===== config.mk =====
export PLATFORM = ihp-sg13g2
export DESIGN_NAME = cmp_arbiter
export DESIGN_NICKNAME = d
export VERILOG_FILES = /design/src/rtl/cmp_pkg.sv /design/src/rtl/cmp_core.sv /design/src/rtl/cmp_arbiter.sv
export SDC_FILE = /design/constraint.sdc
export NUM_CORES = 1
export LEC_CHECK = 0
export BUFFER_PORTS_ARGS = -buffer_cell sg13g2_buf_1
export CELL_PAD_IN_SITES_DETAIL_PLACEMENT = 0
export CELL_PAD_IN_SITES_GLOBAL_PLACEMENT = 1
export CORE_MARGIN = 35
export CORE_UTILIZATION = 41
export DETAILED_ROUTE_END_ITERATION = 16
export PLACE_DENSITY = 0.87
export RECOVER_POWER = 50
export SLEW_MARGIN = 10
export SYNTH_ARGS = -nofsm -noshare
export SYNTH_HDL_FRONTEND = slang
export SYNTH_HIERARCHICAL = 1
export SYNTH_SLANG_ARGS = --single-unit

===== constraint.sdc =====
create_clock -name clk -period 2.75 [get_ports clk]
set_clock_uncertainty 0.2 [all_clocks]
set_input_delay 0.1375 -clock clk [delete_from_list [all_inputs] [get_ports clk]]
set_output_delay 0.1375 -clock clk [all_outputs]
set_load 0.05 [all_outputs]

===== src/rtl/cmp_pkg.sv =====
// Shared types for the round-robin comparator arbiter: FSM state encoding and
// the registered compare result.
package cmp_pkg;

    typedef enum logic [1:0] {
        IDLE = 2'd0,
        CMP  = 2'd1,
        RESP = 2'd2
    } cmp_state_e;

    typedef struct packed {
        logic lt;
        logic gt;
        logic eq;
    } cmp_res_t;

endpackage


===== src/rtl/cmp_core.sv =====
// Combinational magnitude comparator; signed mode treats bit WORDSIZE-1 as sign.
module cmp_core #(
    parameter int WORDSIZE = 16
) (
    input  logic [WORDSIZE-1:0] a,
    input  logic [WORDSIZE-1:0] b,
    input  logic                sgn,
    output logic                lt,
    output logic                gt,
    output logic                eq
);

    // Equality is bitwise, so it does not depend on the signedness mode.
    assign eq = (a == b);
    assign lt = sgn ? ($signed(a) < $signed(b)) : (a < b);
    assign gt = ~lt & ~eq;

endmodule


===== src/rtl/cmp_arbiter.sv =====
// Round-robin arbiter that serialises NREQ requesters onto one registered
// comparator; one transaction in flight, tagged result on a response handshake.
module cmp_arbiter
    import cmp_pkg::*;
#(
    parameter int WORDSIZE = 16,
    parameter int NREQ     = 4,
    localparam int IDW     = $clog2(NREQ)
) (
    input  logic                     clk,
    input  logic                     rst,
    input  logic [NREQ-1:0]          req_valid,
    output logic [NREQ-1:0]          req_ready,
    input  logic [NREQ*WORDSIZE-1:0] req_a,
    input  logic [NREQ*WORDSIZE-1:0] req_b,
    input  logic [NREQ-1:0]          req_sgn,
    output logic                     rsp_valid,
    input  logic                     rsp_ready,
    output logic [IDW-1:0]           rsp_id,
    output logic                     rsp_lt,
    output logic                     rsp_gt,
    output logic                     rsp_eq,
    output logic                     busy
);

    // First valid requester at or above ptr, wrapping modulo NREQ.
    function automatic logic [NREQ-1:0] rr_pick(input logic [NREQ-1:0] valid,
                                                input logic [IDW-1:0]  ptr);
        logic [NREQ-1:0] g;
        logic            found;
        int              idx;
        g     = '0;
        found = 1'b0;
        for (int k = 0; k < NREQ; k++) begin
            idx = int'(ptr) + k;
            if (idx >= NREQ) idx = idx - NREQ;
            if (!found && valid[idx]) begin
                g[idx] = 1'b1;
                found  = 1'b1;
            end
        end
        return g;
    endfunction

    cmp_state_e          state_q, state_d;
    logic [IDW-1:0]      rr_ptr_q, rr_ptr_d;
    logic [IDW-1:0]      id_q, id_d;
    logic [WORDSIZE-1:0] a_q, a_d, b_q, b_d;
    logic                sgn_q, sgn_d;
    cmp_res_t            res_q, res_d;

    logic [WORDSIZE-1:0] a_arr [NREQ];
    logic [WORDSIZE-1:0] b_arr [NREQ];
    logic [NREQ-1:0]     grant;
    logic [IDW-1:0]      grant_id;
    logic [WORDSIZE-1:0] a_sel, b_sel;
    logic                sgn_sel, accept;
    logic                core_lt, core_gt, core_eq;

    genvar gi;
    generate
        for (gi = 0; gi < NREQ; gi++) begin : g_slice
            assign a_arr[gi] = req_a[gi*WORDSIZE +: WORDSIZE];
            assign b_arr[gi] = req_b[gi*WORDSIZE +: WORDSIZE];
        end
    endgenerate

    assign grant     = rr_pick(req_valid, rr_ptr_q);
    // Ready is suppressed while rst is high so nothing is accepted into a reset.
    assign req_ready = (state_q == IDLE && !rst) ? grant : '0;
    assign accept    = |(req_valid & req_ready);

    always_comb begin
        grant_id = '0;
        a_sel    = '0;
        b_sel    = '0;
        sgn_sel  = 1'b0;
        for (int i = 0; i < NREQ; i++) begin
            if (grant[i]) begin
                grant_id = IDW'(i);
                a_sel    = a_arr[i];
                b_sel    = b_arr[i];
                sgn_sel  = req_sgn[i];
            end
        end
    end

    cmp_core #(.WORDSIZE(WORDSIZE)) u_core (
        .a   (a_q),
        .b   (b_q),
        .sgn (sgn_q),
        .lt  (core_lt),
        .gt  (core_gt),
        .eq  (core_eq)
    );

    always_comb begin
        state_d  = state_q;
        rr_ptr_d = rr_ptr_q;
        id_d     = id_q;
        a_d      = a_q;
        b_d      = b_q;
        sgn_d    = sgn_q;
        res_d    = res_q;
        case (state_q)
            IDLE: begin
                if (accept) begin
                    state_d  = CMP;
                    id_d     = grant_id;
                    a_d      = a_sel;
                    b_d      = b_sel;
                    sgn_d    = sgn_sel;
                    rr_ptr_d = (grant_id == IDW'(NREQ-1)) ? '0 : grant_id + 1'b1;
                end
            end
            CMP: begin
                res_d   = '{lt: core_lt, gt: core_gt, eq: core_eq};
                state_d = RESP;
            end
            RESP: begin
                if (rsp_ready) begin
                    res_d   = '0;
                    state_d = IDLE;
                end
            end
            default: state_d = IDLE;
        endcase
    end

    always_ff @(posedge clk) begin
        if (rst) begin
            state_q  <= IDLE;
            rr_ptr_q <= '0;
            id_q     <= '0;
            a_q      <= '0;
            b_q      <= '0;
            sgn_q    <= 1'b0;
            res_q    <= '0;
        end else begin
            state_q  <= state_d;
            rr_ptr_q <= rr_ptr_d;
            id_q     <= id_d;
            a_q      <= a_d;
            b_q      <= b_d;
            sgn_q    <= sgn_d;
            res_q    <= res_d;
        end
    end

    assign rsp_valid = (state_q == RESP);
    assign rsp_id    = id_q;
    assign rsp_lt    = rsp_valid & res_q.lt;
    assign rsp_gt    = rsp_valid & res_q.gt;
    assign rsp_eq    = rsp_valid & res_q.eq;
    assign busy      = (state_q != IDLE);

endmodule


### After elaboration in Yosys (flattened, before gate mapping)

Index checks and enable logic that the tools add are counted.

* word-level logic and storage cells: 120
* memories kept: 0
* bits in writable memories: 0
* latch bits: 0
* input port bits: 139
* output and inout port bits: 11
* ROM bits: 0
* bits in registers: 42

* $mul: 0
* bitwise operators: 10
* reduce and logical (&&, ||, !) cells: 19
* shift-type cells: 0
* add/sub/neg operators: 8
* muxes and demuxes: 54
* equality and inequality tests: 6
* order comparisons: 14
* divide/modulo/power cells: 0

Operator list (number)
* $ge A32 B1 Y1 const B: 4
* $lt A32 B4 Y1 const B: 4
* $mux W16: 8
* $mux W32: 4
* $lt A16 B16 Y1: 2
* $mux W1: 21
* $mux W4: 5
* $eq A16 B16 Y1: 1
* $or A4 B4 Y4: 3
* $sub A3 B3 Y4 const B: 3
* $mux W2: 5
* $ge A3 B3 Y1 const B: 3
* $bmux W1 S2: 4
* $demux W1 S2: 4
* $logic_and A1 B1 Y1: 8
* $add A2 B2 Y3 const B: 2
* $pmux W2 S3: 1
* $pmux W3 S2: 1
* $reduce_and A2 Y1: 3
* $and A1 B1 Y1: 4
* $and A4 B4 Y4: 1
* $eq A2 B2 Y1 const B: 2
* $logic_not A1 Y1: 4
* $reduce_bool A2 Y1: 2
* other kinds (11): 12

### Longest topological paths before layout

Gate-level depths: netlist (run 1).

* word-level depth: 20
* mapped depth: 8
* gate-level depth less buffers: 8

### Hierarchy

Netlist (run 1), hierarchy kept.

Modules (own cells, without submodules)
* cmp_arbiter: seq. area each 2057.5 µm², area each 4636.4 µm², times used 1, cells an instance 263
* cmp_core: seq. area each 0.0 µm², area each 1001.5 µm², times used 1, cells an instance 100

### Worst setup path before layout (run 1)

Ideal clock, no wire load.

* path type: flip-flop to output port
* start: reg rr_ptr_q[1]
* end: out req_ready[0]
* arrival: 1.045 ns
* required time: 2.413 ns
* setup slack: 1.367 ns
* cell stages (with the launch flop): 7
* buffers on the path: 2
* cells stage by stage: dfrbpq_1 nor2b_1 a221oi_1 nor2b_1 buf_4 buf_8 nor2b_1

* cells in the longest elaborated chain, start to end: 16
* elaborated cells between the ends (all ways): 64
* those cells by class: add/sub (7); order compare (12); mux (32); bitwise (3); reduce/logical (10)

RTL lines
* start, declared: RTL line cmp_arbiter.sv:46 `logic [IDW-1:0] rr_ptr_q, rr_ptr_d;`
* start signal, assigned: RTL line cmp_arbiter.sv:141 `rr_ptr_q <= rr_ptr_d;`
* parallel branches: the longest is 14 deep, another holds $ge A32 B1 Y1
* $mux W4 *: RTL line cmp_arbiter.sv:37 `if (!found && valid[idx]) begin`
* $mux W4 *: RTL line cmp_arbiter.sv:70 `assign req_ready = (state_q == IDLE && !rst) ? grant : '0;`
* end, declared: RTL line cmp_arbiter.sv:13 `output logic [NREQ-1:0] req_ready,`

Every way passes the cells marked *. The select of a mux whose other input is x is not followed.

### Final worst setup path (run 1)

* start: reg rr_ptr_q[1]
* end: reg a_q[13]

* cells in the longest elaborated chain, start to end: 19
* elaborated cells between the ends (all ways): 71
* those cells by class: add/sub (7); order compare (12); mux (36); bitwise (4); reduce/logical (12)

RTL lines
* parallel branches: the longest is 14 deep, another holds $ge A32 B1 Y1
* $mux W4 *: RTL line cmp_arbiter.sv:37
* $mux W4 or $mux W16 (tied branches): RTL line cmp_arbiter.sv:70, cmp_arbiter.sv:79
* $and A4 B4 Y4 or $mux W16 (tied branches): RTL line cmp_arbiter.sv:71, cmp_arbiter.sv:79
* $reduce_or A4 Y1 or $mux W16 (tied branches): RTL line cmp_arbiter.sv:71, cmp_arbiter.sv:79
* $reduce_and A2 Y1 (no line) or $mux W16 (tied branches)
* end signal, assigned: RTL line cmp_arbiter.sv:135 `a_q <= '0;`
* end signal, assigned: RTL line cmp_arbiter.sv:143 `a_q <= a_d;`
* end, declared: RTL line cmp_arbiter.sv:48 `logic [WORDSIZE-1:0] a_q, a_d, b_q, b_d;`

Marks and branches as above.
A chain may end at the register's enable or synchronous reset.

==> flow_metrics.env, run 1 <==
export IMPL_maxCapViolations=0
export IMPL_synth_cell_types=33
export IMPL_holdCritPathClass="reg -> reg"
export IMPL_grt_setup_unrepaired="no"
export IMPL_stdcell_count=677
export IMPL_cts_path_max_buffers=2
export IMPL_yosys_warnings=4
export IMPL_r2r_cells=10
export IMPL_vdd_ir_drop_max_v=0.00335
export IMPL_antenna_diode_count=0
export IMPL_cts_root_buffer_cell="sg13g2_buf_4"
export IMPL_tapcell_inserted=0
export IMPL_avg_inst_size_synth_um2=15.5
export IMPL_synth_top_area_share_pct=36.5
export IMPL_report_final_slew_viol_count=0
export IMPL_synth_top_cells_by_area="sg13g2_dfrbpq_1, sg13g2_a221oi_1, sg13g2_o21ai_1, sg13g2_a21oi_1, sg13g2_a22oi_1"
export IMPL_drive_gt1_share_pct=2.66
export IMPL_timing_critical_path_fanout_max=8
export IMPL_tritoncts="built"
export IMPL_fin_setup_tns_ps=0
export IMPL_clk_latency_worst_skew_pair_ps=240
export IMPL_grt_pass1_vias=4042
export IMPL_tritoncts_num_sinks=42
export IMPL_criticalPathCategory="reg -> reg"
export IMPL_synthToLayoutAreaGrowth_pct=50.6
export IMPL_nets=812
export IMPL_finalCriticalPeriod_ps=2510
export IMPL_power_static_leakage_nw=362
export IMPL_floorplan_core_area_um2=13300
export IMPL_pin_count=150
export IMPL_setup_viol_count_final=0
export IMPL_portBuffers=149
export IMPL_die_height_um=187
export IMPL_ant_nets=0
export IMPL_place_detailed_instances=560
export IMPL_worstPathRequired_ps=2670
export IMPL_antenna_found_initial=0
export IMPL_place_detailed_hpwl_um=15300
export IMPL_viasPerCell=5.81
export IMPL_share_of_the_yosys_chip_area_belonging_to_registers_pct=36.5
export IMPL_routed_via_count=3934
export IMPL_final_hold_violation_count=0
export IMPL_grtUsageTotal_pct=7.22
export IMPL_synthesis_instances=363
export IMPL_max_slew_margin_rel_pct=88.4
export IMPL_startpoint_type="flop"
export IMPL_grt_first_pass_wirelength_um=28900
export IMPL_setup_ws_ps=238
export IMPL_drv_fanout=0
export IMPL_hold_depth=2
export IMPL_r2r_start="rr_ptr_q[1]$_SDFFE_PP0P_"
export IMPL_detail_route_wl_per_cell_um=28.8
export IMPL_post_route_total_power_w=0.00185
export IMPL_number_of_violations_reported_at_the_end_of_detailed_routing_iteration_0=238
export IMPL_min_delay_start="res_q[2]$_SDFFE_PP0P_"
export IMPL_whs_ps=123
export IMPL_clock_fmax_ghz=0.398
export IMPL_area_sequential_um2=2060
export IMPL_start_util_pct=42.5
export IMPL_floorplan_die_width_um=187
export IMPL_powerDensity_nw_per_um2=218
export IMPL_globalRouteOverflowTotal=0
export IMPL_globalplace_congestion=0.606
export IMPL_timing_critical_path_arrival_ps=2430
export IMPL_synth_largest_area_cell="sg13g2_dfrbpq_1"
export IMPL_drc=0
export IMPL_detail_route_first_pass_iterations=5
export IMPL_filler_cell_count=682
export IMPL_reg2reg_to="a_q[13]$_SDFFE_PP0P_"
export IMPL_postRouteWirelength_um=19500
export IMPL_footprint_of_the_multi_input_gates_um2=2890
export IMPL_cp_end_kind="flop"
export IMPL_detailedPlace_worstSlack_ps=921
export IMPL_placement_row_count=30
export IMPL_hold_end="res_q[2]$_SDFFE_PP0P_"
export IMPL_post_synth_instance_area_um2=5640
export IMPL_setup_reg_to_reg_worst_slack_ps=240
export IMPL_cts_htree_levels=3
export IMPL_fin_crit_sh_pct=91.4
export IMPL_outcome="complete, no violations"
export IMPL_grt_max_degree=9
export IMPL_actual_transition_at_the_worst_max_transition_pin_ps=291
export IMPL_cts_inserted_buffers=9
export IMPL_synth_ff_latch_count=42
export IMPL_dieArea_um2=35100
export IMPL_clk_transition_reported_paths_ps=50
==> layout by cell type (no fill, tap or decap), types with 13 or more instances in the layout <==
| master | instances |
|---|---|
| sg13g2_buf_1 | 181 |
| sg13g2_a22oi_1 | 34 |
| sg13g2_nor2_1 | 13 |
| sg13g2_dlygate4sd3_1 | 102 |
| sg13g2_a221oi_1 | 39 |
| sg13g2_a21oi_1 | 45 |
| sg13g2_inv_1 | 21 |
| sg13g2_nor2b_1 | 24 |
| sg13g2_tiehi | 42 |
| sg13g2_dfrbpq_1 | 42 |
| sg13g2_nand2b_1 | 14 |
| sg13g2_o21ai_1 | 47 |
==> critical path, cell delays in order (launching register included) <==
cell                  delay, ps
sg13g2_dfrbpq_1             260
sg13g2_nor2b_1              150
sg13g2_a221oi_1             100
sg13g2_nor2b_2              170
sg13g2_buf_1                190
sg13g2_buf_2                150
sg13g2_buf_1                200
sg13g2_a22oi_1              110
sg13g2_dlygate4sd3_1        400
sg13g2_a21oi_1               90
sg13g2_dlygate4sd3_1        390
==> layout make-up <==
| type | instances | area share, % |
|---|---|---|
| multi-input combinational | 278 | 34.0 |
| clock buffer | 9 | 1.54 |
| timing repair buffer | 284 | 35.2 |
| tie | 42 | 3.59 |
| sequential | 42 | 24.2 |
| clock inverter | 6 | 0.384 |
| inverter | 16 | 1.09 |
==> metrics by stage <==
stage	utilization [%]	cell area, µm²
6_report	64.0	8500
2_1_floorplan	-	5940
3_5_place_dp	50.4	6700
4_1_cts	64.2	8520
5_1_grt	64.0	8500
3_3_place_gp	50.4	6700
==> synthesized netlist by cell type <==
cell             instances
sg13g2_inv_1            14
sg13g2_nor3_1           10
sg13g2_buf_16            3
sg13g2_nand3b_1          3
sg13g2_o21ai_1          47
sg13g2_nor2_2            1
sg13g2_nor2b_2           2
sg13g2_nor4_2            1
sg13g2_a221oi_1         39
sg13g2_nand2_2           1
sg13g2_buf_8            14
sg13g2_xnor2_1           4
sg13g2_buf_2             6
sg13g2_nor3_2            2
sg13g2_nor2_1           12
sg13g2_a21oi_1          45
sg13g2_buf_4             3
sg13g2_xor2_1            4
sg13g2_inv_8             1
sg13g2_dfrbpq_1         42
sg13g2_nand2_1           6
sg13g2_a22oi_1          34
sg13g2_or2_1             2
sg13g2_nand2b_2          3
sg13g2_nand2b_1         13
sg13g2_nand3_1           4
sg13g2_nor4_1            2
sg13g2_inv_4             1
sg13g2_and2_1            7
sg13g2_tiehi             1
sg13g2_nand4_1           6
sg13g2_nor2b_1          25
sg13g2_a21o_1            5
==> state kept, by name (all words and copies together) (netlist names) <==
register and flops:
a_q 16, b_q 16, res_q 3, rr_ptr_q 2, rsp_id 2, state_q 2
sgn_q 1
==> logic make-up after synthesis <==
family                 Yosys count  share of synthesized area, %
AO/OA/AOI/OAI                  170                          32.5
XOR/XNOR                         8                          2.06
buffers and inverters           42                          11.9
flip-flops                      42                          36.5
other                            1                         0.129
AND/OR/NAND/NOR                100                          16.9
==> worst max-delay path by stage <==
stage / startpoint / endpoint / slack, ps / cells after the start
after floorplan: rr_ptr_q[1]$_SDFFE_PP0P_ / req_ready[0] / 1370 / 6
after detailed placement: rr_ptr_q[1]$_SDFFE_PP0P_ / b_q[10]$_SDFFE_PP0P_ / 920 / 8
after CTS: rr_ptr_q[1]$_SDFFE_PP0P_ / b_q[10]$_SDFFE_PP0P_ / 180 / 10
after global routing: rr_ptr_q[1]$_SDFFE_PP0P_ / a_q[13]$_SDFFE_PP0P_ / 100 / 10
after global placement: rr_ptr_q[1]$_SDFFE_PP0P_ / a_q[10]$_SDFFE_PP0P_ / 1000 / 8
final: rr_ptr_q[1]$_SDFFE_PP0P_ / a_q[13]$_SDFFE_PP0P_ / 240 / 10
==> where the power goes <==
group          internal (W)  switching (W)
combinational      0.000331       0.000276
clock              0.000127       0.000153
sequential         0.000915      0.0000467
total               0.00137       0.000476
==> per-layer routing <==
metal | wire length (µm) | vias to the layer above | global-route usage (%)
Metal1 | - | 1998 | -
Metal5 | 7 | - | 0
Metal4 | 733 | 2 | 0.110
Metal2 | 10700 | 1788 | 19.0
Metal3 | 8040 | 146 | 10.6
==> what timing repair did <==
item	in CTS	in global routing
setup buffers	0	0
endpoints found under the hold margin	38	0
hold buffers	102	0
endpoints found under the setup margin	0	6
resized for setup	0	1
Note: power is estimated with default switching activity, not from simulation.
==> run 2: changes to the inputs <==
--- a/config.mk
+++ b/config.mk
@@ -11,7 +11,7 @@
 export CORE_MARGIN = 35
 export CORE_UTILIZATION = 41
 export DETAILED_ROUTE_END_ITERATION = 16
-export PLACE_DENSITY = 0.87
+export PLACE_DENSITY_LB_ADDON = 0.1
 export RECOVER_POWER = 50
 export SLEW_MARGIN = 10
 export SYNTH_ARGS = -nofsm -noshare
==> constraint.sdc (replaced) <==
create_clock -name clk -period 2.75 [get_ports clk]
set_clock_uncertainty 0.2 [all_clocks]
set_input_delay 0.1375 -clock clk [delete_from_list [all_inputs] [get_ports clk]]
set_output_delay 0.1375 -clock clk [all_outputs]
set_load 0.01 [all_outputs]
==> flow_metrics.env, run 2 (synthesis results as in run 1) <==
export IMPL_outcome="complete, no violations"
export IMPL_whs_ps=118
export IMPL_criticalPathCategory="reg -> reg"
export IMPL_globalRouteOverflowTotal=0
export IMPL_pin_count=150
export IMPL_grt_setup_unrepaired="no"
export IMPL_reg2reg_to="b_q[10]$_SDFFE_PP0P_"
export IMPL_cts_setup_buffers=0
export IMPL_stdcell_count=677
export IMPL_cts_inserted_buffers=9
export IMPL_grt_most_used_layer="Metal2"
export IMPL_cts_resized=0
export IMPL_number_of_violations_reported_at_the_end_of_detailed_routing_iteration_0=181
export IMPL_setup_reg_to_reg_worst_slack_ps=330
export IMPL_r2r_cells=10
export IMPL_detail_route_first_pass_iterations=4
export IMPL_die_height_um=187
export IMPL_globalRoutemetal3Util_pct=12.1
export IMPL_holdCritPathClass="reg -> reg"
export IMPL_hold_end="res_q[0]$_SDFFE_PP0P_"
export IMPL_max_slew_margin_rel_pct=89.7
export IMPL_grtUsageTotal_pct=7.17
export IMPL_clock_fmax_ghz=0.413
export IMPL_clk_latency_worst_skew_pair_ps=230
export IMPL_powerDensity_nw_per_um2=214
export IMPL_nets=812
export IMPL_worst_path_bufs_invs=5
export IMPL_switching_share_pct=24.4
export IMPL_crit_chain="nor2b_1 > a221oi_1 > nor2b_1 > buf_1 > buf_2 > buf_1 > a22oi_1 > dlygate4sd3_1 > a21oi_1 > dlygate4sd3_1"
export IMPL_cp_end_kind="flop"
export IMPL_actual_transition_at_the_worst_max_transition_pin_ps=257
export IMPL_hold_depth=2
export IMPL_family_with_the_most_delay_on_the_worst_path="buffers and inverters"
export IMPL_place_detailed_instances=561
export IMPL_postRouteWirelength_um=19000
export IMPL_tapcell_inserted=0
export IMPL_globalplace_congestion=0.594
export IMPL_drc=0
export IMPL_start_util_pct=42.5
export IMPL_power_share_clock_pct=14.8
export IMPL_largest_registers="a_q: 16 flops, b_q: 16 flops, res_q: 3 flops"
export IMPL_switching_power_of_the_nets_w=0.000443
export IMPL_r2r_start="rr_ptr_q[1]$_SDFFE_PP0P_"
export IMPL_finalCriticalPeriod_ps=2420
export IMPL_startpoint_type="flop"
export IMPL_synthToLayoutAreaGrowth_pct=50.6
export IMPL_layout_common_cells="sg13g2_buf_1, sg13g2_dlygate4sd3_1, sg13g2_o21ai_1, sg13g2_a21oi_1"
export IMPL_cts_htree_levels=3
export IMPL_drive_gt1_share_pct=2.66
export IMPL_detail_route_wl_per_cell_um=28.1
export IMPL_place_detailed_hpwl_um=15300
export IMPL_tritoncts_num_sinks=42
export IMPL_fin_setup_tns_ps=0
export IMPL_cts_path_max_buffers=2
export IMPL_routed_via_count=3832
export IMPL_final_hold_violation_count=0
export IMPL_dieArea_um2=35100
export IMPL_floorplan_core_area_um2=13300
export IMPL_postLayoutCoreUtil_pct=63.9
export IMPL_grt_pass1_vias=4115
export IMPL_clk_transition_reported_paths_ps=50
export IMPL_antenna_diode_count=0
export IMPL_report_final_slew_viol_count=0
export IMPL_fin_crit_sh_pct=88.0
export IMPL_antenna_found_initial=0
export IMPL_worstPathRequired_ps=2660
export IMPL_timing_critical_path_arrival_ps=2330
export IMPL_ant_nets=0
export IMPL_maxCapViolations=0
export IMPL_cpMaxStageDelayCell="sg13g2_dlygate4sd3_1"
export IMPL_p_int_w=0.00137
export IMPL_setup_viol_count_final=0
export IMPL_global_route_usage_metal2_pct=17.1
export IMPL_tritoncts="built"
export IMPL_portBuffers=149
export IMPL_timing_critical_path_fanout_max=8
export IMPL_drv_fanout=0
export IMPL_grt_max_degree=9
export IMPL_layout_cells_most_common="sg13g2_buf_1"
export IMPL_grt_first_pass_wirelength_um=28700
export IMPL_global_route_usage_metal4_pct=0
export IMPL_placement_row_count=30
export IMPL_vdd_ir_drop_max_v=0.00321
export IMPL_comb_pwr_share_pct=32.4
export IMPL_cts_root_buffer_cell="sg13g2_buf_4"
export IMPL_largest_stage_delay_worst_path_ps=400
export IMPL_seq_power_share_pct=52.8
export IMPL_floorplan_die_width_um=187
export IMPL_min_delay_start="res_q[0]$_SDFFE_PP0P_"
export IMPL_power_static_leakage_nw=351
export IMPL_viasPerCell=5.66
## run 2: final cells by class
type	instances	area, µm²
Clock buffer	9	131
Clock inverter	6	32.7
Fill cell	735	4790
Inverter	16	105
Multi-Input combinational cell	278	2880
Sequential cell	42	2060
Tie cell	42	305
Timing Repair Buffer	284	2980
## run 2: worst register-to-register path, stage delays in order, from the launching register on
cell and delay (ps):
sg13g2_dfrbpq_1 260, sg13g2_nor2b_1 140, sg13g2_a221oi_1 90, sg13g2_nor2b_1 150
sg13g2_buf_1 170, sg13g2_buf_2 130, sg13g2_buf_1 180, sg13g2_a22oi_1 120
sg13g2_dlygate4sd3_1 400, sg13g2_a21oi_1 80, sg13g2_dlygate4sd3_1 380
## run 2: power groups by stage
stage,logic [W],registers [W],clock network (W)
CTS,0.000582,0.000960,0.000278
floorplan,0.000350,0.000956,0
detailed placement,0.000418,0.000970,0
global placement,0.000415,0.000969,0
finish,0.000588,0.000960,0.000269
global route,0.000646,0.000967,0.000303
## run 2: stage by stage
step / worst slack [ps] / cell area, µm² / total power (W)
2_1_floorplan: 1420 / 5940 / 0.00131
3_3_place_gp: 1160 / 6700 / 0.00138
3_5_place_dp: 1090 / 6700 / 0.00139
4_1_cts: 373 / 8510 / 0.00182
5_1_grt: 185 / 8490 / 0.00192
6_report: 330 / 8490 / 0.00182
## run 2: worst max path at each step
stage	cells past startpoint	slack (ps)	startpoint	end
5_1_grt	10	190	rr_ptr_q[1]$_SDFFE_PP0P_	a_q[6]$_SDFFE_PP0P_
4_1_cts	10	370	rr_ptr_q[1]$_SDFFE_PP0P_	a_q[14]$_SDFFE_PP0P_
3_5_place_dp	8	1090	req_valid[0]	b_q[12]$_SDFFE_PP0P_
2_1_floorplan	8	1420	a_q[11]$_SDFFE_PP0P_	res_q[1]$_SDFFE_PP0P_
6_report	10	330	rr_ptr_q[1]$_SDFFE_PP0P_	b_q[10]$_SDFFE_PP0P_
3_3_place_gp	8	1160	req_valid[0]	b_q[12]$_SDFFE_PP0P_
## run 2: layer usage
layer	share of wire [%]	routed length [µm]
Metal5	0	0
Metal4	2.7	509
Metal3	46	8790
Metal2	51	9730
## run 2: repair_timing
action	CTS	global route
hold buffers	101	0
endpoints found under the setup margin	0	0
endpoints found under the hold margin	38	0
